The PDK used here is IHP SG13G2 with a modified .lib file: the timing, capacitance and power values were changed, while the .lef, .gds and wire RC files are unchanged. All results below are for the modified .lib, and differ from what the original PDK gives.

### config.mk
export PLATFORM = ihp-sg13g2
export DESIGN_NAME = mem_rr_arb
export DESIGN_NICKNAME = d
export VERILOG_FILES = /design/src/rtl/mem_rr_arb_pkg.sv /design/src/rtl/mem_rr_arb_rr_pick.sv /design/src/rtl/mem_rr_arb.sv
export SDC_FILE = /design/constraint.sdc
export NUM_CORES = 1
export LEC_CHECK = 0
export BUFFER_PORTS_ARGS = -buffer_cell sg13g2_buf_2
export CELL_PAD_IN_SITES_DETAIL_PLACEMENT = 1
export CELL_PAD_IN_SITES_GLOBAL_PLACEMENT = 2
export CORE_UTILIZATION = 31
export DETAILED_ROUTE_END_ITERATION = 6
export LIB_FILES = /design/modified/sg13g2_stdcell_typ_1p20V_25C.lib
export PLACE_DENSITY = 0.77
export SYNTH_ARGS = -nofsm -noshare
export SYNTH_HDL_FRONTEND = slang
export SYNTH_SLANG_ARGS = --single-unit
### constraint.sdc
create_clock -name clk -period 1.3 [get_ports clk]
set_input_delay 0.065 -clock clk [delete_from_list [all_inputs] [get_ports clk]]
set_output_delay 0.065 -clock clk [all_outputs]
set_load 0.02 [all_outputs]
### src/rtl/mem_rr_arb_pkg.sv
// Shared definitions for the memory bus arbiter and its round-robin picker.
// Holds the state encoding, index-width helper and one-hot helper.
package mem_rr_arb_pkg;

  localparam logic [1:0] ST_IDLE   = 2'd0;
  localparam logic [1:0] ST_ACCESS = 2'd1;
  localparam logic [1:0] ST_DONE   = 2'd2;

  typedef enum logic [1:0] {
    IDLE   = ST_IDLE,
    ACCESS = ST_ACCESS,
    DONE   = ST_DONE
  } state_t;

  // Upper bound on clients so the one-hot helper can return a fixed width.
  localparam int MAX_CLIENTS = 32;

  // Index width for n items, never narrower than one bit.
  function automatic int idx_width(input int n);
    return (n > 1) ? $clog2(n) : 1;
  endfunction

  function automatic logic [MAX_CLIENTS-1:0] onehot_from_idx(input int idx);
    return {{(MAX_CLIENTS-1){1'b0}}, 1'b1} << idx;
  endfunction

endpackage

### src/rtl/mem_rr_arb_rr_pick.sv
// Combinational round-robin picker: first requester after 'last', wrapping.
// Shared with the I/O arbiters, so it carries no arbiter state of its own.
module rr_pick
  import mem_rr_arb_pkg::*;
#(
  parameter int CLIENT_CNT = 2,
  parameter int IDX_W      = idx_width(CLIENT_CNT)
) (
  input  logic [CLIENT_CNT-1:0] requests,
  input  logic [IDX_W-1:0]      last,
  output logic [IDX_W-1:0]      idx,
  output logic                  valid
);

  logic [IDX_W-1:0] cand;

  // Scan last+1, last+2, ... and stop at the first hit; last itself comes last.
  always_comb begin
    idx   = '0;
    valid = 1'b0;
    cand  = '0;
    for (int k = 1; k <= CLIENT_CNT; k++) begin
      cand = IDX_W'((int'(last) + k) % CLIENT_CNT);
      if (!valid && requests[cand]) begin
        valid = 1'b1;
        idx   = cand;
      end
    end
  end

endmodule

### src/rtl/mem_rr_arb.sv
// Round-robin arbiter/sequencer for the shared memory bus: one client at a
// time, fixed wait cycles per access, 4-phase request/ready handshake.
module mem_rr_arb
  import mem_rr_arb_pkg::*;
#(
  parameter int CLIENT_CNT  = 2,
  parameter int ADDR_W      = 8,
  parameter int DATA_W      = 8,
  parameter int WAIT_CYCLES = 1
) (
  input  logic                         clk,
  input  logic                         rst,
  input  logic [CLIENT_CNT-1:0]        requests,
  input  logic [CLIENT_CNT*ADDR_W-1:0] addrs,
  input  logic [CLIENT_CNT-1:0]        wes,
  input  logic [CLIENT_CNT*DATA_W-1:0] data_outs,
  output logic [CLIENT_CNT-1:0]        readies,
  output logic [DATA_W-1:0]            rdata,
  output logic [CLIENT_CNT-1:0]        grant,
  output logic [ADDR_W-1:0]            mem_addr,
  output logic [DATA_W-1:0]            mem_wdata,
  output logic                         mem_we,
  input  logic [DATA_W-1:0]            mem_rdata
);

  localparam int IDX_W = idx_width(CLIENT_CNT);
  localparam int CNT_W = idx_width(WAIT_CYCLES);

  if (WAIT_CYCLES < 1) begin : g_bad_wait
    $error("mem_rr_arb: WAIT_CYCLES must be at least 1");
  end
  if (CLIENT_CNT < 1 || CLIENT_CNT > MAX_CLIENTS) begin : g_bad_clients
    $error("mem_rr_arb: CLIENT_CNT out of range");
  end

  state_t                state, state_next;
  logic [CNT_W-1:0]      cnt, cnt_next;
  logic [IDX_W-1:0]      last, last_next;
  logic [IDX_W-1:0]      gidx, gidx_next;
  logic [IDX_W-1:0]      pick_idx;
  logic                  pick_valid;
  logic [CLIENT_CNT-1:0] readies_next, grant_next;
  logic [ADDR_W-1:0]     addr_next;
  logic [DATA_W-1:0]     wdata_next, rdata_next;
  logic                  we_next;

  logic [ADDR_W-1:0] addr_arr [CLIENT_CNT];
  logic [DATA_W-1:0] data_arr [CLIENT_CNT];

  for (genvar i = 0; i < CLIENT_CNT; i++) begin : g_unpack
    assign addr_arr[i] = addrs[i*ADDR_W +: ADDR_W];
    assign data_arr[i] = data_outs[i*DATA_W +: DATA_W];
  end

  rr_pick #(
    .CLIENT_CNT (CLIENT_CNT),
    .IDX_W      (IDX_W)
  ) u_pick (
    .requests (requests),
    .last     (last),
    .idx      (pick_idx),
    .valid    (pick_valid)
  );

  always_ff @(posedge clk) begin
    if (!rst) begin
      state     <= IDLE;
      cnt       <= '0;
      last      <= IDX_W'(CLIENT_CNT - 1);
      gidx      <= '0;
      readies   <= '0;
      grant     <= '0;
      mem_addr  <= '0;
      mem_wdata <= '0;
      mem_we    <= 1'b0;
      rdata     <= '0;
    end else begin
      state     <= state_next;
      cnt       <= cnt_next;
      last      <= last_next;
      gidx      <= gidx_next;
      readies   <= readies_next;
      grant     <= grant_next;
      mem_addr  <= addr_next;
      mem_wdata <= wdata_next;
      mem_we    <= we_next;
      rdata     <= rdata_next;
    end
  end

  // Bus outputs are only loaded in IDLE, so the holder cannot disturb an
  // access in flight; mem_we itself tells ACCESS whether it is a read.
  always_comb begin
    state_next   = state;
    cnt_next     = cnt;
    last_next    = last;
    gidx_next    = gidx;
    readies_next = readies;
    grant_next   = grant;
    addr_next    = mem_addr;
    wdata_next   = mem_wdata;
    we_next      = mem_we;
    rdata_next   = rdata;

    case (state)
      IDLE: begin
        if (pick_valid) begin
          gidx_next  = pick_idx;
          grant_next = CLIENT_CNT'(onehot_from_idx(int'(pick_idx)));
          addr_next  = addr_arr[pick_idx];
          wdata_next = data_arr[pick_idx];
          we_next    = wes[pick_idx];
          cnt_next   = CNT_W'(WAIT_CYCLES - 1);
          state_next = ACCESS;
        end else begin
          we_next = 1'b0;
        end
      end
      ACCESS: begin
        if (cnt != '0) begin
          cnt_next = cnt - CNT_W'(1);
        end else begin
          if (!mem_we) begin
            rdata_next = mem_rdata;
          end
          we_next      = 1'b0;
          readies_next = CLIENT_CNT'(onehot_from_idx(int'(gidx)));
          state_next   = DONE;
        end
      end
      DONE: begin
        if (!requests[gidx]) begin
          readies_next = '0;
          grant_next   = '0;
          last_next    = gidx;
          state_next   = IDLE;
        end
      end
      default: begin
        state_next = IDLE;
      end
    endcase
  end

endmodule

### ihp-sg13g2_excerpts/config.mk
# Excerpt of ihp-sg13g2/config.mk
# The design's config.mk overrides what is set with ?=.
export DONT_USE_CELLS += \
sg13g2_lgcp_1 \
sg13g2_sighold \
sg13g2_slgcp_1 \
sg13g2_dfrbp_2
export CORE_MARGIN ?= 17.5
export PLACE_DENSITY ?= 0.65
export MIN_ROUTING_LAYER    ?= Metal2
export MAX_ROUTING_LAYER    ?= Metal5
### ihp-sg13g2_excerpts/tech.lef
# Excerpt of ihp-sg13g2/lef/sg13g2_tech.lef
LAYER Metal2
  TYPE ROUTING ;
  DIRECTION VERTICAL ;
  PITCH 0.48 ;
  WIDTH 0.20 ;
END Metal2
LAYER Metal3
  TYPE ROUTING ;
  DIRECTION HORIZONTAL ;
  PITCH 0.42 ;
  WIDTH 0.20 ;
END Metal3
LAYER Metal4
  TYPE ROUTING ;
  DIRECTION VERTICAL ;
  PITCH 0.48 ;
  WIDTH 0.20 ;
END Metal4
LAYER Metal5
  TYPE ROUTING ;
  DIRECTION HORIZONTAL ;
  PITCH 0.42 ;
  WIDTH 0.20 ;
END Metal5
# Excerpt of ihp-sg13g2/lef/sg13g2_stdcell.lef
SITE CoreSite
  CLASS CORE ;
  SIZE 0.48 BY 3.78 ;
END CoreSite
### ihp-sg13g2_excerpts/setRC.tcl
# Excerpt of ihp-sg13g2/setRC.tcl
# kohm/um and pF/um, for estimates until the routed wires are extracted.
set_layer_rc -layer Metal2 -resistance 2.53519E-03 -capacitance 1.69121E-04
set_layer_rc -layer Metal3 -resistance 1.54329E-03 -capacitance 1.82832E-04
set_layer_rc -layer Metal4 -resistance 6.31424E-04 -capacitance 1.66454E-04
set_layer_rc -layer Metal5 -resistance 6.84051E-04 -capacitance 8.57431E-05
set_wire_rc -signal -resistance 2.07259E-03 -capacitance 1.73072E-04
set_wire_rc -clock -resistance 2.48603E-03 -capacitance 1.44812E-04
### ihp-sg13g2_excerpts/modified/cells.lib
/* modified .lib (not the original values) */
/* Excerpt of the modified library that the flow read. Cells: for some kinds of gate, the type with
   the most instances after synthesis of the first run. It also covers part of the worst setup path
   after layout of the first run. Some of that path's arcs have their delay table, with only the
   index points near the path's slews and loads. Of an arc's conditions, only those that set its
   delay on the path are kept. The other tables are samples, cut to their first index points.
   Everything else is left out. */
/* /design/modified/sg13g2_stdcell_typ_1p20V_25C.lib (modified) */
library (sg13g2_stdcell_typ_1p20V_25C) {
  delay_model : table_lookup;
  capacitive_load_unit (1,pf);
  leakage_power_unit : "1pW";
  time_unit : "1ns";
  voltage_unit : "1V";
  nom_voltage : 1.2;
  power_lut_template (POWER_7x7ds1) {
    variable_1 : input_transition_time;
    variable_2 : total_output_net_capacitance;
  }
  lu_table_template (TIMING_DELAY_7x7ds1) {
    variable_1 : input_net_transition;
    variable_2 : total_output_net_capacitance;
  }
  power_lut_template (passive_POWER_7x1ds1) {
    variable_1 : input_transition_time;
  }
  cell (sg13g2_a21oi_1) {
    area : 9.072;
    cell_leakage_power : 72.1205;
    pin (Y) {
      direction : "output";
      function : "!((A1*A2)+B1)";
      max_capacitance : 0.3;
      internal_power () {
        related_pin : "B1";
        rise_power (POWER_7x7ds1) {
          index_1 ("0.0186, 0.0966");
          index_2 ("0.001, 0.0234, 0.039");
          values ( \
            "0.00205045, 0.00245955, 0.00242181", \
            "0.0019961, 0.00223201, 0.00227592" \
          );
        }
      }
    }
    pin (A1) {
      direction : "input";
      capacitance : 0.00394824;
    }
    pin (A2) {
      direction : "input";
      capacitance : 0.00399483;
    }
    pin (B1) {
      direction : "input";
      capacitance : 0.00377056;
    }
  }
  cell (sg13g2_a21oi_2) {
    area : 14.5152;
    pin (Y) {
      direction : "output";
      function : "!((A1*A2)+B1)";
      max_capacitance : 0.6;
      timing () {
        related_pin : "B1";
        timing_sense : negative_unate;
        timing_type : combinational;
        when : "(A1 * !A2)";
        cell_rise (TIMING_DELAY_7x7ds1) {
          index_1 ("0.0186, 0.0966");
          index_2 ("0.001, 0.0468");
          values ( \
            "0.0458271, 0.202006", \
            "0.0753019, 0.242175" \
          );
        }
      }
    }
    pin (A1) {
      direction : "input";
      capacitance : 0.00761508;
    }
    pin (A2) {
      direction : "input";
      capacitance : 0.00796517;
    }
    pin (B1) {
      direction : "input";
      capacitance : 0.00738854;
    }
  }
  cell (sg13g2_and2_1) {
    area : 9.072;
    cell_leakage_power : 123.849;
    pin (X) {
      direction : "output";
      function : "(A*B)";
      max_capacitance : 0.3;
      timing () {
        related_pin : "A";
        timing_sense : positive_unate;
        timing_type : combinational;
        cell_rise (TIMING_DELAY_7x7ds1) {
          index_1 ("0.0186, 0.0966");
          index_2 ("0.001, 0.0234, 0.039");
          values ( \
            "0.0563529, 0.11482, 0.151967", \
            "0.0837141, 0.143008, 0.180091" \
          );
        }
      }
    }
    pin (A) {
      direction : "input";
      capacitance : 0.00335618;
    }
    pin (B) {
      direction : "input";
      capacitance : 0.00334768;
    }
  }
  cell (sg13g2_buf_1) {
    area : 7.2576;
    pin (X) {
      direction : "output";
      function : "A";
      max_capacitance : 0.3;
      timing () {
        related_pin : "A";
        timing_sense : positive_unate;
        timing_type : combinational;
        cell_rise (TIMING_DELAY_7x7ds1) {
          index_1 ("0.0186, 0.0966, 0.174");
          index_2 ("0.039, 0.0648, 0.108");
          values ( \
            "0.14618, 0.212353, 0.322891", \
            "0.177445, 0.243515, 0.354222", \
            "0.197196, 0.263377, 0.373936" \
          );
        }
      }
    }
    pin (A) {
      direction : "input";
      capacitance : 0.00199178;
    }
  }
  cell (sg13g2_buf_2) {
    area : 9.072;
    cell_leakage_power : 110.742;
    pin (X) {
      direction : "output";
      function : "A";
      max_capacitance : 0.6;
    }
    pin (A) {
      direction : "input";
      capacitance : 0.00230495;
    }
  }
  cell (sg13g2_dfrbpq_1) {
    area : 48.9888;
    cell_leakage_power : 377.782;
    pin (Q) {
      direction : "output";
      function : "IQ";
      max_capacitance : 0.3;
      timing () {
        related_pin : "CLK";
        timing_sense : non_unate;
        timing_type : rising_edge;
        cell_fall (TIMING_DELAY_7x7ds1) {
          index_1 ("0.0186, 0.0966, 0.174");
          index_2 ("0.0234, 0.039, 0.0648");
          values ( \
            "0.263489, 0.307101, 0.379082", \
            "0.311035, 0.35482, 0.426763", \
            "0.342855, 0.386592, 0.458513" \
          );
        }
      }
    }
    pin (CLK) {
      direction : "input";
      capacitance : 0.00368367;
      internal_power () {
        rise_power (passive_POWER_7x1ds1) {
          index_1 ("0.0186, 0.0966");
          values ( \
            "0.00850604, 0.00820859" \
          );
        }
      }
    }
    pin (D) {
      direction : "input";
      capacitance : 0.00188809;
    }
    pin (RESET_B) {
      direction : "input";
      capacitance : 0.00676526;
    }
    ff (IQ,IQN) {
      clear : "RESET_B'";
      clocked_on : "CLK";
      next_state : "D";
    }
  }
  cell (sg13g2_inv_1) {
    area : 5.4432;
    cell_leakage_power : 54.1828;
    pin (Y) {
      direction : "output";
      function : "!(A)";
      max_capacitance : 0.3;
      timing () {
        related_pin : "A";
        timing_sense : negative_unate;
        timing_type : combinational;
        cell_rise (TIMING_DELAY_7x7ds1) {
          index_1 ("0.0186, 0.0966");
          index_2 ("0.001, 0.0234");
          values ( \
            "0.0236494, 0.0976314", \
            "0.0458084, 0.146486" \
          );
        }
      }
    }
    pin (A) {
      direction : "input";
      capacitance : 0.00298215;
    }
  }
  cell (sg13g2_mux2_1) {
    area : 18.144;
    cell_leakage_power : 263.583;
    pin (X) {
      direction : "output";
      function : "(!S*A0)+(S*A1)";
      max_capacitance : 0.3;
      timing () {
        related_pin : "A0";
        timing_sense : positive_unate;
        timing_type : combinational;
        cell_rise (TIMING_DELAY_7x7ds1) {
          index_1 ("0.0186, 0.0966");
          index_2 ("0.001, 0.0234, 0.039");
          values ( \
            "0.099536, 0.188509, 0.244435", \
            "0.144279, 0.233672, 0.289719" \
          );
        }
      }
    }
    pin (A0) {
      direction : "input";
      capacitance : 0.00258591;
    }
    pin (A1) {
      direction : "input";
      capacitance : 0.00268269;
    }
    pin (S) {
      direction : "input";
      capacitance : 0.00469679;
    }
  }
  cell (sg13g2_nand2_1) {
    area : 7.2576;
    cell_leakage_power : 53.6221;
    pin (Y) {
      direction : "output";
      function : "!(A*B)";
      max_capacitance : 0.3;
      timing () {
        related_pin : "A";
        timing_sense : negative_unate;
        timing_type : combinational;
        cell_rise (TIMING_DELAY_7x7ds1) {
          index_1 ("0.0186, 0.0966");
          index_2 ("0.001, 0.0234");
          values ( \
            "0.0195375, 0.0746999", \
            "0.0375868, 0.111381" \
          );
        }
      }
    }
    pin (A) {
      direction : "input";
      capacitance : 0.00305909;
    }
    pin (B) {
      direction : "input";
      capacitance : 0.00315681;
    }
  }
  cell (sg13g2_nor2_2) {
    area : 10.8864;
    cell_leakage_power : 142.64;
    pin (Y) {
      direction : "output";
      function : "!(A+B)";
      max_capacitance : 0.3;
      timing () {
        related_pin : "B";
        timing_sense : negative_unate;
        timing_type : combinational;
        cell_rise (TIMING_DELAY_7x7ds1) {
          index_1 ("0.0966, 0.174");
          index_2 ("0.001, 0.0234");
          values ( \
            "0.0557117, 0.143901", \
            "0.0671177, 0.174542" \
          );
        }
      }
    }
    pin (A) {
      direction : "input";
      capacitance : 0.00702202;
    }
    pin (B) {
      direction : "input";
      capacitance : 0.00678123;
    }
  }
  cell (sg13g2_o21ai_1) {
    area : 9.072;
    cell_leakage_power : 115.242;
    pin (Y) {
      direction : "output";
      function : "!((A1+A2)*B1)";
      max_capacitance : 0.3;
      timing () {
        related_pin : "A2";
        timing_sense : negative_unate;
        timing_type : combinational;
        cell_fall (TIMING_DELAY_7x7ds1) {
          index_1 ("0.0966, 0.174, 0.3294");
          index_2 ("0.001, 0.0234, 0.039");
          values ( \
            "0.0588117, 0.158617, 0.219732", \
            "0.070755, 0.185793, 0.249805", \
            "0.0848837, 0.229556, 0.301276" \
          );
        }
      }
      internal_power () {
        related_pin : "B1";
        rise_power (POWER_7x7ds1) {
          index_1 ("0.0186, 0.0966");
          index_2 ("0.001, 0.0234");
          values ( \
            "0.00134639, 0.00175468", \
            "0.00122446, 0.00156704" \
          );
        }
      }
    }
    pin (A1) {
      direction : "input";
      capacitance : 0.00438302;
    }
    pin (A2) {
      direction : "input";
      capacitance : 0.00434278;
    }
    pin (B1) {
      direction : "input";
      capacitance : 0.00417252;
    }
  }
  cell (sg13g2_or2_1) {
    area : 9.072;
    cell_leakage_power : 113.746;
    pin (X) {
      direction : "output";
      function : "(A+B)";
      max_capacitance : 0.3;
      timing () {
        related_pin : "A";
        timing_sense : positive_unate;
        timing_type : combinational;
        cell_rise (TIMING_DELAY_7x7ds1) {
          index_1 ("0.0186, 0.0966");
          index_2 ("0.001, 0.0234");
          values ( \
            "0.0603124, 0.130905", \
            "0.100078, 0.17123" \
          );
        }
      }
    }
    pin (A) {
      direction : "input";
      capacitance : 0.00259219;
    }
    pin (B) {
      direction : "input";
      capacitance : 0.00241198;
    }
  }
  cell (sg13g2_tiehi) {
    area : 7.2576;
    cell_leakage_power : 38.3236;
    pin (L_HI) {
      direction : "output";
      function : "1";
    }
  }
}
The following results are with the modified .lib, not the original.
* Yosys cells after proc, flatten, opt, wreduce, memory -nomap -nowiden
Cells that the tools add are included.
** Word-level totals
- Flip-flop bits (word level) :: 34
- Memories :: 0
- Bits of input ports :: 46
- Output and inout port bits :: 29
- ROM bits :: 0
- Memory bits (writable) :: 0
- Word-level logic and storage cells :: 75
- Bits in latches :: 0
** Operators by class
- Equality and inequality tests :: 5
- Muxes and demuxes :: 32
- Multiply operators :: 0
- Shifts and indexed selects :: 2
- Divide/modulo/power cells :: 0
- $lt $le $gt $ge :: 5
- Bitwise logic cells :: 4
- Reduce and logical (&&, ||, !) cells :: 14
- Add/subtract/negate cells :: 3
** Operators by type and width (count)
- two-way mux 8 bit :: 6
- two-way mux 1 bit :: 16
- AND reduction 3 bit :: 4
- two-way mux 2 bit :: 5
- less-than comparator 1 x 2 -> 1 bit, second input constant :: 4
- one-hot mux 2 bit (2 select lines) :: 2
- AND reduction 2 bit :: 4
- != test 2 bit, second input constant :: 3
- one-hot mux 2 bit (3 select lines) :: 1
- nonzero test 2 bit :: 3
- one-hot mux 1 bit (2 select lines) :: 2
- << shifter 1 x 1 -> 2 bit, first input constant :: 2
- NOT 1 bit :: 3
- adder 1 bit, second input constant :: 2
- equality test 2 x 1 -> 1 bit, second input constant :: 1
- equality test 2 bit, second input constant :: 1
- greater-or-equal comparator 2 bit, second input constant :: 1
- zero test 2 bit :: 1
- NOT 1 -> 2 bit :: 1
- logical AND 1 bit :: 1
- zero test 1 bit :: 1
- subtractor 1 bit, second input constant :: 1

* Depth between registers and ports, before layout
Gate-level depths: netlist of the first run.
- Word-level depth :: 11
- Mapped depth :: 6
- Gate-level depth less buffers :: 4

* Hierarchy
Synthesis of the first run repeated with hierarchy kept, for this count alone.
** Unflattened totals
- Cells, all modules :: 181
- Area, all modules :: 3271.4 sq um
** Modules (own cells, without submodules)
- mem_rr_arb :: area each 3246.0 sq um, seq. area each 1616.6 sq um, cells an instance 178, times used 1
- rr_pick :: area each 25.4 sq um, seq. area each 0.0 sq um, cells an instance 3, times used 1

* Worst setup path before layout of the first run
OpenSTA, ideal clock, no wires.
- Path kind :: register to register
- From :: reg state[1]
- To :: reg mem_addr[1]
- Data required time :: 1142 ps
- Period minus slack after synthesis :: 915 ps
- Arrival time :: 757 ps
- Buffers on the path :: 2
- Stages on the path, launching flop included :: 7
- Setup slack :: 385 ps
- Library setup time :: 158 ps
- Cell sequence :: dfrbpq_1 -> nor2_2 -> nor2b_2 -> buf_8 -> buf_16 -> o21ai_1 -> a21oi_2
** Between the ends
- Word-level cells in the longest chain between the ends :: 2
** Ends and longest elaborated chain
- start: declaration :: RTL line mem_rr_arb.sv:36 : state_t state, state_next;
- start signal: assignment :: RTL line mem_rr_arb.sv:78 : state <= state_next;
- zero test 2 bit :: RTL line mem_rr_arb.sv:105 : case (state)
- AND reduction 2 bit (no source line)
- end signal: assignment :: RTL line mem_rr_arb.sv:84 : mem_addr <= addr_next;
- end: declaration :: RTL line mem_rr_arb.sv:20 : output logic [ADDR_W-1:0] mem_addr,
No other way between the ends.
A chain may end at the register's enable or synchronous reset.

* Final worst setup path of the first run
Ends and elaborated chain as after synthesis.

* Use of the excerpt's cells after synthesis of the first run
** Instances and area
- dfrbpq_1 :: count 33, total area 1616.6 sq um
- nand2_1 :: count 31, total area 225.0 sq um
- o21ai_1 :: count 28, total area 254.0 sq um
- a21oi_1 :: count 26, total area 235.9 sq um
- a21oi_2 :: count 17, total area 246.8 sq um
- buf_2 :: count 5, total area 45.4 sq um
- nor2_2 :: count 3, total area 32.7 sq um
- mux2_1 :: count 1, total area 18.1 sq um
- and2_1 :: count 1, total area 9.1 sq um
- or2_1 :: count 1, total area 9.1 sq um
- tiehi :: count 1, total area 7.3 sq um
- inv_1 :: count 1, total area 5.4 sq um
- types not in the excerpt (15) :: count 26, total area 362.8 sq um
- total :: count 174, total area 3068.1 sq um

* Worst setup path after layout of the first run, arc by arc
With extracted wires. A load is pins plus wire; the timer also models wire resistance, so a delay can differ from the table's value at that load.
** Launch
- Path kind :: register to register
- Launch clock arrival :: 0.2030 ns
** Arcs
- dfrbpq_1 :: pins CLK -> Q, transitions rise -> fall, input wire delay 0.0000 ns, slew at the input 0.0432 ns, fanout 6, load capacitance 0.0275 pF, cell delay 0.2898 ns, output arrival 0.4928 ns
- nor2_2 :: pins B -> Y, transitions fall -> rise, input wire delay 0.0001 ns, slew at the input 0.1132 ns, fanout 3, load capacitance 0.0143 pF, cell delay 0.1129 ns, output arrival 0.6058 ns
- nor2b_2 :: pins B_N -> Y, transitions rise -> rise, input wire delay 0.0001 ns, slew at the input 0.0948 ns, fanout 4, load capacitance 0.0180 pF, cell delay 0.1791 ns, output arrival 0.7850 ns
- buf_1 :: pins A -> X, transitions rise -> rise, input wire delay 0.0003 ns, slew at the input 0.0989 ns, fanout 8, load capacitance 0.0524 pF, cell delay 0.2119 ns, output arrival 0.9972 ns
- o21ai_1 :: pins A2 -> Y, transitions rise -> fall, input wire delay 0.0005 ns, slew at the input 0.2004 ns, fanout 1, load capacitance 0.0092 pF, cell delay 0.1171 ns, output arrival 1.1148 ns
- a21oi_2 :: pins B1 -> Y, transitions fall -> rise, input wire delay 0.0001 ns, slew at the input 0.0855 ns, fanout 1, load capacitance 0.0046 pF, cell delay 0.0841 ns, output arrival 1.1991 ns
** At the end point
- Arrival time :: 1.1991 ns
- Data required time :: 1.3441 ns
- Setup slack :: 0.1450 ns

The following results are with the modified .lib, not the original.
==> flow_metrics.py, run 1 <==
metrics = {
    "timing": {
        "slew_viol_final": 0,
        "post-route-period-util_pct": 88.85,
        "tightest_slew_ns": 0.2742,
        "hold_viol_final": 0,
        "fin_tns_setup_ns": 0,
        "slew_headroom_pct": 89.07,
        "finClkSkew_ns": 0.004568,
        "max_freq_mhz": 865.8,
        "post-route-min-period_ns": 1.155,
        "fin_hold_ws_ns": 0.03843,
        "setup_ws_ns": 0.1450,
        "drv_fanout": 0,
        "setup_violations": 0,
        "grt_setup_unrepaired": "no",
    },
    "clock_tree": {
        "cts_tree": "built",
        "root_buffer": "buf_4",
        "cts_made_buffers": 9,
        "postCtsHoldBufs": 0,
        "h-tree-depth": 3,
        "path_clk_slew_ns": 0.04,
        "cts_resized": 0,
        "postCtsSetupBuffers": 0,
        "clock_sinks": 33,
        "clkLatencyLatePin_ns": 0.20,
        "cts_buffer_depth": 2,
    },
    "layout": {
        "fin_area_um2": 4122,
        "drive_gt1_share_pct": 38.87,
        "area_growth_pct": 34.36,
        "insertedDiodeCount": 0,
        "nNetsFinal": 342,
    },
    "logic_synthesis": {
        "syn_inst": 174,
        "yosysTopAreaCell": "dfrbpq_1",
        "syn_avg_cell_area_um2": 17.63,
        "syn-cell-area_um2": 3068,
        "synth_warnings": 1,
        "synth_top_cells_by_count": "33 x dfrbpq_1, 31 x nand2_1, 28 x o21ai_1",
        "synthMostInstantiatedCell": "dfrbpq_1",
        "ys_seq_area_share_pct": 52.69,
        "synth_area_leaders": "dfrbpq_1 53%, o21ai_1 8.3%, a21oi_2 8.0%",
        "synth_top_area_share_pct": 52.69,
        "synth_seq_cells": 33,
        "synth_cell_types": 27,
        "synthFlopType": "dfrbpq_1",
    },
    "pwr": {
        "vdd_drop_max_mv": 12.04,
        "cellLeakagePower_uw": 0.2108,
        "pwr_density_cell_nw_per_um2": 539.5,
    },
    "floorplanning": {
        "pin_count": 75,
        "die_height_um": 134.5,
        "coreArea_um2": 9344,
        "start_util_pct": 32.83,
        "die_area_um2": 18090,
        "n_tap_cell": 0,
        "fp-row-count": 25,
        "die_w_um": 134.5,
    },
    "detailed_routing": {
        "detail_route.wl_per_cell_um": 24.99,
        "avgViaCountPerCell": 5.050,
        "vias": 1520,
        "antenna_left": 0,
        "drt-pass1-iter-count": 4,
        "drt-total-wl_um": 7522,
        "drc_errors": 0,
        "drt_iter0_drc": 41,
    },
    "global_route": {
        "first_global_vias": 1717,
        "grt_max_degree": 9,
        "grtUsageTotal_pct": 5.887,
        "grt_antenna_before_repair": 0,
        "grt_pass1_wl_um": 11360,
        "gr-total-overflow": 0,
    },
    "critical_path": {
        "worst_ep_arrival_time_ns": 1.20,
        "slowest_delay_ns": 0.29,
        "worst_setup_path_start_kind": "flop",
        "worstSetupPathType": "flop to flop",
        "worstSetupEndpointType": "flop",
        "crit_fanout": 8,
        "cp_slowest_cell": "dfrbpq_1",
        "crit_required_ns": 1.34,
        "crit_chain": "nor2_2, nor2b_2, buf_1, o21ai_1, a21oi_2",
    },
    "place": {
        "dp_slack_ns": 0.1724,
        "dpl.hpwl_um": 6025,
        "placed_cell_area_um2": 3890,
        "io_buffers": 74,
        "gp_congestion": 0.5080,
    },
    "status": {
        "outcome": "finished clean",
    },
    "worst_hold_path": {
        "hold_class": "primary input to flop",
    },
    "run": {
        "drv_cap": 0,
    },
}
[registers in the layout (all words and copies together), names as in the netlist]
name and count:
gidx 1, grant 2, last 1, mem_addr 8, mem_wdata 8, mem_we 1, rdata 8, readies 2
state 2
[metrics by stage]
step | cells | util, % | total power [µW]
after floorplan | 206 | - | 1454
after global placement | 285 | 41.63 | 1582
after detailed placement | 285 | 41.63 | 1588
after CTS | 301 | 44.12 | 2255
after global routing | 301 | 44.12 | 2351
final | 301 | 44.12 | 2224
[cell usage in the layout, fill, tap and decap left out, types with 3 or more instances in the layout]
cell type  netlist  routed
tiehi            1      33
buf_4            4      16
nand2_1         31      31
a21oi_2         17      17
o21ai_1         28      28
buf_2            5      78
buf_1            0      14
nand3_1          3       3
nor2_2           3       3
a21oi_1         26      26
nand2b_1         3       3
nand4_1          3       3
dfrbpq_1        33      33
[cells by family after synthesis]
| logic type | Yosys count | synth area share, % |
|---|---|---|
| DFF | 33 | 52.69 |
| other | 1 | 0.2365 |
| AOI/OAI and AO/OA | 73 | 24.84 |
| buffers and inverters | 14 | 7.333 |
| muxes | 1 | 0.5914 |
| and+or+nand+nor | 52 | 14.31 |
[final cells by class]
| cell class | count | area [µm²] |
|---|---|---|
| fillers | 696 | 5222 |
| flip-flops and latches | 33 | 1617 |
| multi-input cells | 126 | 1219 |
| repair buffers | 92 | 809.2 |
| tie cells | 33 | 239.5 |
| clock buffers | 16 | 232.2 |
| inverters | 1 | 5.443 |
[critical path, delay by kind of cell (launching register included)]
family | cells | cell delay, ns
flip-flops | 1 | 0.29
AND/OR/NAND/NOR | 2 | 0.29
buffers and inverters | 1 | 0.21
AO/OA/AOI/OAI | 2 | 0.20
[path summary, 6_finish.rpt]
check	cells after the start	slack [ns]	startpoint	endpoint
max	5	0.14	state[1]	mem_addr[1]
min	3	0.04	data_outs[0]	mem_wdata[0]
max reg2reg	5	0.14	state[1]	mem_addr[1]
min reg2reg	2	0.37	grant[0]	grant[0]
[power breakdown]
| part | internal, µW | total (µW) | switching, µW |
|---|---|---|---|
| registers | 1140 | 1180 | 38.9 |
| logic | 123 | 385 | 262 |
| clock network | 358 | 656 | 298 |
[layer usage]
layer	track usage, %	vias up	wire [µm]
Metal5	0	-	0
Metal1	-	847	-
Metal2	14.76	669	4077
Metal4	0	0	29
Metal3	9.399	4	3415
Power figures use the tool's default switching activity.
==> run 2: changes to the inputs <==
Settings changed: MAX_ROUTING_LAYER set to Metal4, SLEW_MARGIN set to 20.
The following results are with the modified .lib, not the original.
==> run 2 against run 1 <==
Total power is essentially flat. Sequential share of layout area is the same. Largest power group unchanged. Routed wire length shrank 0.27%. Flip-flop and latch count unchanged. Clock skew barely moved.
==> flow_metrics.py, run 2 (synthesis gave the netlist of run 1 again) <==
metrics = {
    "detailed_routing": {
        "drt-pass1-iter-count": 4,
        "drt_iter0_drc": 36,
        "drt-total-wl_um": 7502,
        "antenna_left": 0,
        "vias": 1529,
        "avgViaCountPerCell": 5.080,
        "detail_route.wl_per_cell_um": 24.92,
        "drc_errors": 0,
    },
    "clock_tree": {
        "postCtsSetupBuffers": 0,
        "cts_made_buffers": 9,
        "clkLatencyLatePin_ns": 0.20,
        "cts_tree": "built",
        "h-tree-depth": 3,
        "clock_sinks": 33,
        "cts_resized": 0,
        "postCtsHoldBufs": 0,
        "cts_buffer_depth": 2,
        "root_buffer": "buf_4",
        "path_clk_slew_ns": 0.04,
    },
    "timing": {
        "fin_hold_ws_ns": 0.03761,
        "drv_fanout": 0,
        "setup_violations": 0,
        "fin_tns_setup_ns": 0,
        "slew_viol_final": 0,
        "finClkSkew_ns": 0.004212,
        "post-route-min-period_ns": 1.160,
        "max_freq_mhz": 862.3,
        "grt_setup_unrepaired": "no",
        "hold_viol_final": 0,
        "post-route-period-util_pct": 89.21,
        "tightest_slew_ns": 0.2766,
        "slew_headroom_pct": 88.97,
    },
    "floorplanning": {
        "fp-row-count": 25,
        "n_tap_cell": 0,
        "coreArea_um2": 9344,
        "die_area_um2": 18090,
        "start_util_pct": 32.83,
        "die_height_um": 134.5,
        "pin_count": 75,
        "die_w_um": 134.5,
    },
    "layout": {
        "area_growth_pct": 34.36,
        "final_cell_mix": "78 x buf_2, 33 x dfrbpq_1, 33 x tiehi",
        "drive_gt1_share_pct": 38.87,
        "nNetsFinal": 342,
        "layout_commonest_cell": "buf_2",
        "fillers": 696,
        "reg_top3": "mem_addr (8), mem_wdata (8), rdata (8)",
        "insertedDiodeCount": 0,
    },
    "pwr": {
        "cellLeakagePower_uw": 0.2108,
        "clkPwrFrac_pct": 29.5,
        "swShare_pct": 27.00,
        "power_frac_seq_pct": 53.2,
        "vdd_drop_max_mv": 12.02,
        "intPower_uw": 1625,
        "pwr_density_cell_nw_per_um2": 540.0,
        "p_comb_share_pct": 17.3,
        "power_switching_uw": 600.9,
    },
    "critical_path": {
        "slowest_delay_ns": 0.29,
        "worstSetupPathType": "flop to flop",
        "crit_chain": "nor2_2, nor2b_2, buf_1, o21ai_1, a21oi_2",
        "worst_setup_path_start_kind": "flop",
        "crit_fanout": 8,
        "worst_ep_arrival_time_ns": 1.20,
        "cp_slowest_cell": "dfrbpq_1",
        "crit_required_ns": 1.34,
        "worstSetupEndpointType": "flop",
    },
    "global_route": {
        "gr-total-overflow": 0,
        "grt_antenna_before_repair": 0,
        "grtUsageTotal_pct": 8.147,
        "grt_max_degree": 9,
        "grt_pass1_wl_um": 11350,
        "first_global_vias": 1725,
    },
    "status": {
        "outcome": "finished clean",
    },
    "place": {
        "io_buffers": 74,
        "dpl.hpwl_um": 6025,
        "gp_congestion": 0.6311,
    },
    "run": {
        "drv_cap": 0,
    },
    "worst_hold_path": {
        "hold_class": "primary input to flop",
    },
}
==> run 2: cell counts in the layout (fill, tap and decap cells not counted) <==
Identical to the previous run, type by type.
==> run 2: layout make-up <==
type                            count  area, µm²  area share (%)
Clock buffer                       16      232.2           5.634
Inverter                            1      5.443          0.1320
Multi-Input combinational cell    126       1219           29.58
Sequential cell                    33       1617           39.22
Tie cell                           33      239.5           5.810
Timing Repair Buffer               92      809.2           19.63
==> run 2: power by group through the flow <==
stage / logic [µW] / registers (µW) / clock network [µW]
2_1_floorplan: 217 / 1240 / 0
3_3_place_gp: 387 / 1190 / 0
3_5_place_dp: 391 / 1200 / 0
4_1_cts: 392 / 1180 / 679
5_1_grt: 427 / 1190 / 732
6_report: 385 / 1180 / 657
==> run 2: path summary, 6_finish.rpt <==
kind	start	to	slack, ns	cells past startpoint
hold / removal	data_outs[0]	mem_wdata[0]	0.04	3
hold reg to reg	grant[0]	grant[0]	0.37	2
setup / recovery	state[1]	mem_addr[1]	0.14	5
setup reg to reg	state[1]	mem_addr[1]	0.14	5
==> run 2: through the flow <==
stage / util (%) / instance area [µm²] / worst slack (ns) / total power (µW) / std cells
final: 44.12 / 4122 / 0.1403 / 2226 / 301
after detailed placement: 41.63 / 3890 / 0.1724 / 1588 / 285
after global placement: 41.63 / 3890 / 0.2172 / 1582 / 285
after floorplan: - / 3300 / 0.3853 / 1454 / 206
after CTS: 44.12 / 4122 / 0.1435 / 2255 / 301
after global routing: 44.12 / 4122 / 0.05441 / 2349 / 301
==> run 2: critical path, delay by kind of cell (launching register included) <==
family	cells	cell delay, ns
flip-flops	1	0.29
buffers and inverters	1	0.21
AND/OR/NAND/NOR	2	0.29
AO/OA/AOI/OAI	2	0.21
==> run 2: per-layer routing <==
metal	wire, µm	track usage [%]	part of all wire [%]	vias up
Metal2	4100	14.68	55	676
Metal3	3389	9.379	45	6
Metal4	12	0	0.16	0
Metal5	0	-	0	-
Metal1	-	-	-	847
==> run 3: changes to the inputs <==
--- a/config.mk
+++ b/config.mk
@@ -7,4 +7,5 @@
 export LEC_CHECK = 0
 export BUFFER_PORTS_ARGS = -buffer_cell sg13g2_buf_2
+export CAP_MARGIN = 20
 export CELL_PAD_IN_SITES_DETAIL_PLACEMENT = 1
 export CELL_PAD_IN_SITES_GLOBAL_PLACEMENT = 2
==> constraint.sdc (replaced) <==
create_clock -name clk -period 1.3 [get_ports clk]
set_input_delay 0.195 -clock clk [delete_from_list [all_inputs] [get_ports clk]]
set_output_delay 0.195 -clock clk [all_outputs]
set_load 0.02 [all_outputs]
The following results are with the modified .lib, not the original.
==> run 3 against run 2 <==
First-iteration DRC count increased by 39%. Routed wire length increased by 0.53%. Sequential share of layout area increased by 0.21 points. Largest cell class unchanged.
==> flow_metrics.py, run 3 (synthesis gave the netlist of run 1 again) <==
metrics = {
    "timing": {
        "post-route-period-util_pct": 88.96,
        "slew_headroom_pct": 89.54,
        "post-route-min-period_ns": 1.156,
        "grt_setup_unrepaired": "no",
        "slew_viol_final": 0,
        "drv_fanout": 0,
        "finClkSkew_ns": 0.002328,
        "tightest_slew_ns": 0.2622,
        "hold_viol_final": 0,
        "max_freq_mhz": 864.7,
        "setup_violations": 0,
        "fin_tns_setup_ns": 0,
    },
    "global_route": {
        "grt_pass1_wl_um": 11100,
        "grt_max_degree": 9,
        "grtUsageTotal_pct": 8.037,
        "first_global_vias": 1695,
        "grt_antenna_before_repair": 0,
        "gr-total-overflow": 0,
    },
    "clock_tree": {
        "postCtsSetupBuffers": 0,
        "clkLatencyLatePin_ns": 0.20,
        "cts_made_buffers": 9,
        "postCtsHoldBufs": 0,
        "root_buffer": "buf_4",
        "path_clk_slew_ns": 0.04,
        "clock_sinks": 33,
        "cts_buffer_depth": 2,
        "cts_tree": "built",
        "h-tree-depth": 3,
        "cts_resized": 0,
    },
    "pwr": {
        "vdd_drop_max_mv": 4.745,
        "intPower_uw": 1622,
        "clkPwrFrac_pct": 29.6,
        "cellLeakagePower_uw": 0.2121,
        "power_switching_uw": 601.1,
        "pwr_density_cell_nw_per_um2": 542.3,
        "p_comb_share_pct": 17.2,
        "swShare_pct": 27.03,
        "power_frac_seq_pct": 53.2,
    },
    "critical_path": {
        "worst_ep_arrival_time_ns": 1.20,
        "worst_setup_path_start_kind": "flop",
        "crit_fanout": 8,
        "worstSetupEndpointType": "flop",
        "worstSetupPathType": "flop to flop",
        "crit_required_ns": 1.34,
    },
    "layout": {
        "area_growth_pct": 33.65,
        "insertedDiodeCount": 0,
        "reg_top3": "mem_addr (8), mem_wdata (8), rdata (8)",
        "drive_gt1_share_pct": 39.26,
        "final_cell_mix": "78 x buf_2, 33 x dfrbpq_1, 33 x tiehi",
        "fin_area_um2": 4101,
        "fin_cells": 298,
        "nNetsFinal": 339,
        "layout_commonest_cell": "buf_2",
    },
    "worst_hold_path": {
        "hold_class": "primary input to flop",
    },
    "floorplanning": {
        "die_area_um2": 18090,
        "fp-row-count": 25,
        "coreArea_um2": 9344,
        "n_tap_cell": 0,
        "die_w_um": 134.5,
        "start_util_pct": 32.83,
        "die_height_um": 134.5,
        "pin_count": 75,
    },
    "place": {
        "io_buffers": 74,
        "dp.cells": 282,
        "dpl.hpwl_um": 6002,
        "placed_cell_area_um2": 3868,
        "gp_congestion": 0.6303,
    },
    "detailed_routing": {
        "drt-pass1-iter-count": 4,
        "drt-total-wl_um": 7542,
        "avgViaCountPerCell": 5.037,
        "drt_iter0_drc": 50,
        "drc_errors": 0,
        "detail_route.wl_per_cell_um": 25.31,
        "wl_metal2_um": 4308,
        "routed-wl-metal4_um": 56,
        "antenna_left": 0,
        "vias": 1501,
        "highest_layer": "Metal4",
        "wl_metal3_um": 3177,
    },
    "status": {
        "outcome": "finished clean",
    },
    "run": {
        "drv_cap": 0,
    },
}
[run 3: cell count changes in the layout (fill, tap and decap cells not counted), sizes merged]
cell,before,now
buf,108,105
[run 3: stage by stage]
| stage | worst slack [ns] | power [µW] | util, % | hold slack, ns |
|---|---|---|---|---|
| finish | 0.1436 | 2224 | 43.88 | 0.1643 |
| CTS | 0.1357 | 2254 | 43.88 | 0.1549 |
| floorplan | 0.3853 | 1454 | - | 0.3146 |
| global route | 0.05840 | 2343 | 43.88 | 0.1453 |
| detailed placement | 0.1571 | 1584 | 41.40 | 0.3489 |
| global placement | 0.2309 | 1578 | 41.40 | 0.3419 |
[run 3: power groups by stage]
stage	clock [µW]	combinational, µW	sequential, µW
6_report	658	382	1180
5_1_grt	729	423	1190
4_1_cts	681	388	1180
3_5_place_dp	0	387	1200
3_3_place_gp	0	381	1200
2_1_floorplan	0	217	1240
[run 3: routing by layer]
layer	vias to the layer above	global-route usage [%]
Metal4	0	0
Metal3	12	9.120
Metal2	645	14.65
Metal5	-	-
Metal1	844	-
[run 3: area by class of cell]
type	count	area (µm²)
clock buffers	16	232.2
fillers	697	5244
inverters	1	5.443
multi-input cells	126	1219
flip-flops and latches	33	1617
tie cells	33	239.5
repair buffers	89	787.5
[run 3: final timing paths]
| check | from | endpoint | slack (ns) | depth (start not counted) |
|---|---|---|---|---|
| worst max-delay path | state[1] | mem_wdata[5] | 0.14 | 5 |
| worst min-delay path | data_outs[4] | mem_wdata[4] | 0.16 | 3 |
| worst max register to register | state[1] | mem_wdata[5] | 0.14 | 5 |
| worst min register to register | grant[0] | grant[0] | 0.36 | 2 |
[run 3: critical path, cell delays in order, from the launching register on]
cell and delay [ns]:
dfrbpq_1 0.29, nor2_2 0.12, nor2b_2 0.23, buf_2 0.18, o21ai_1 0.08, a21oi_1 0.09
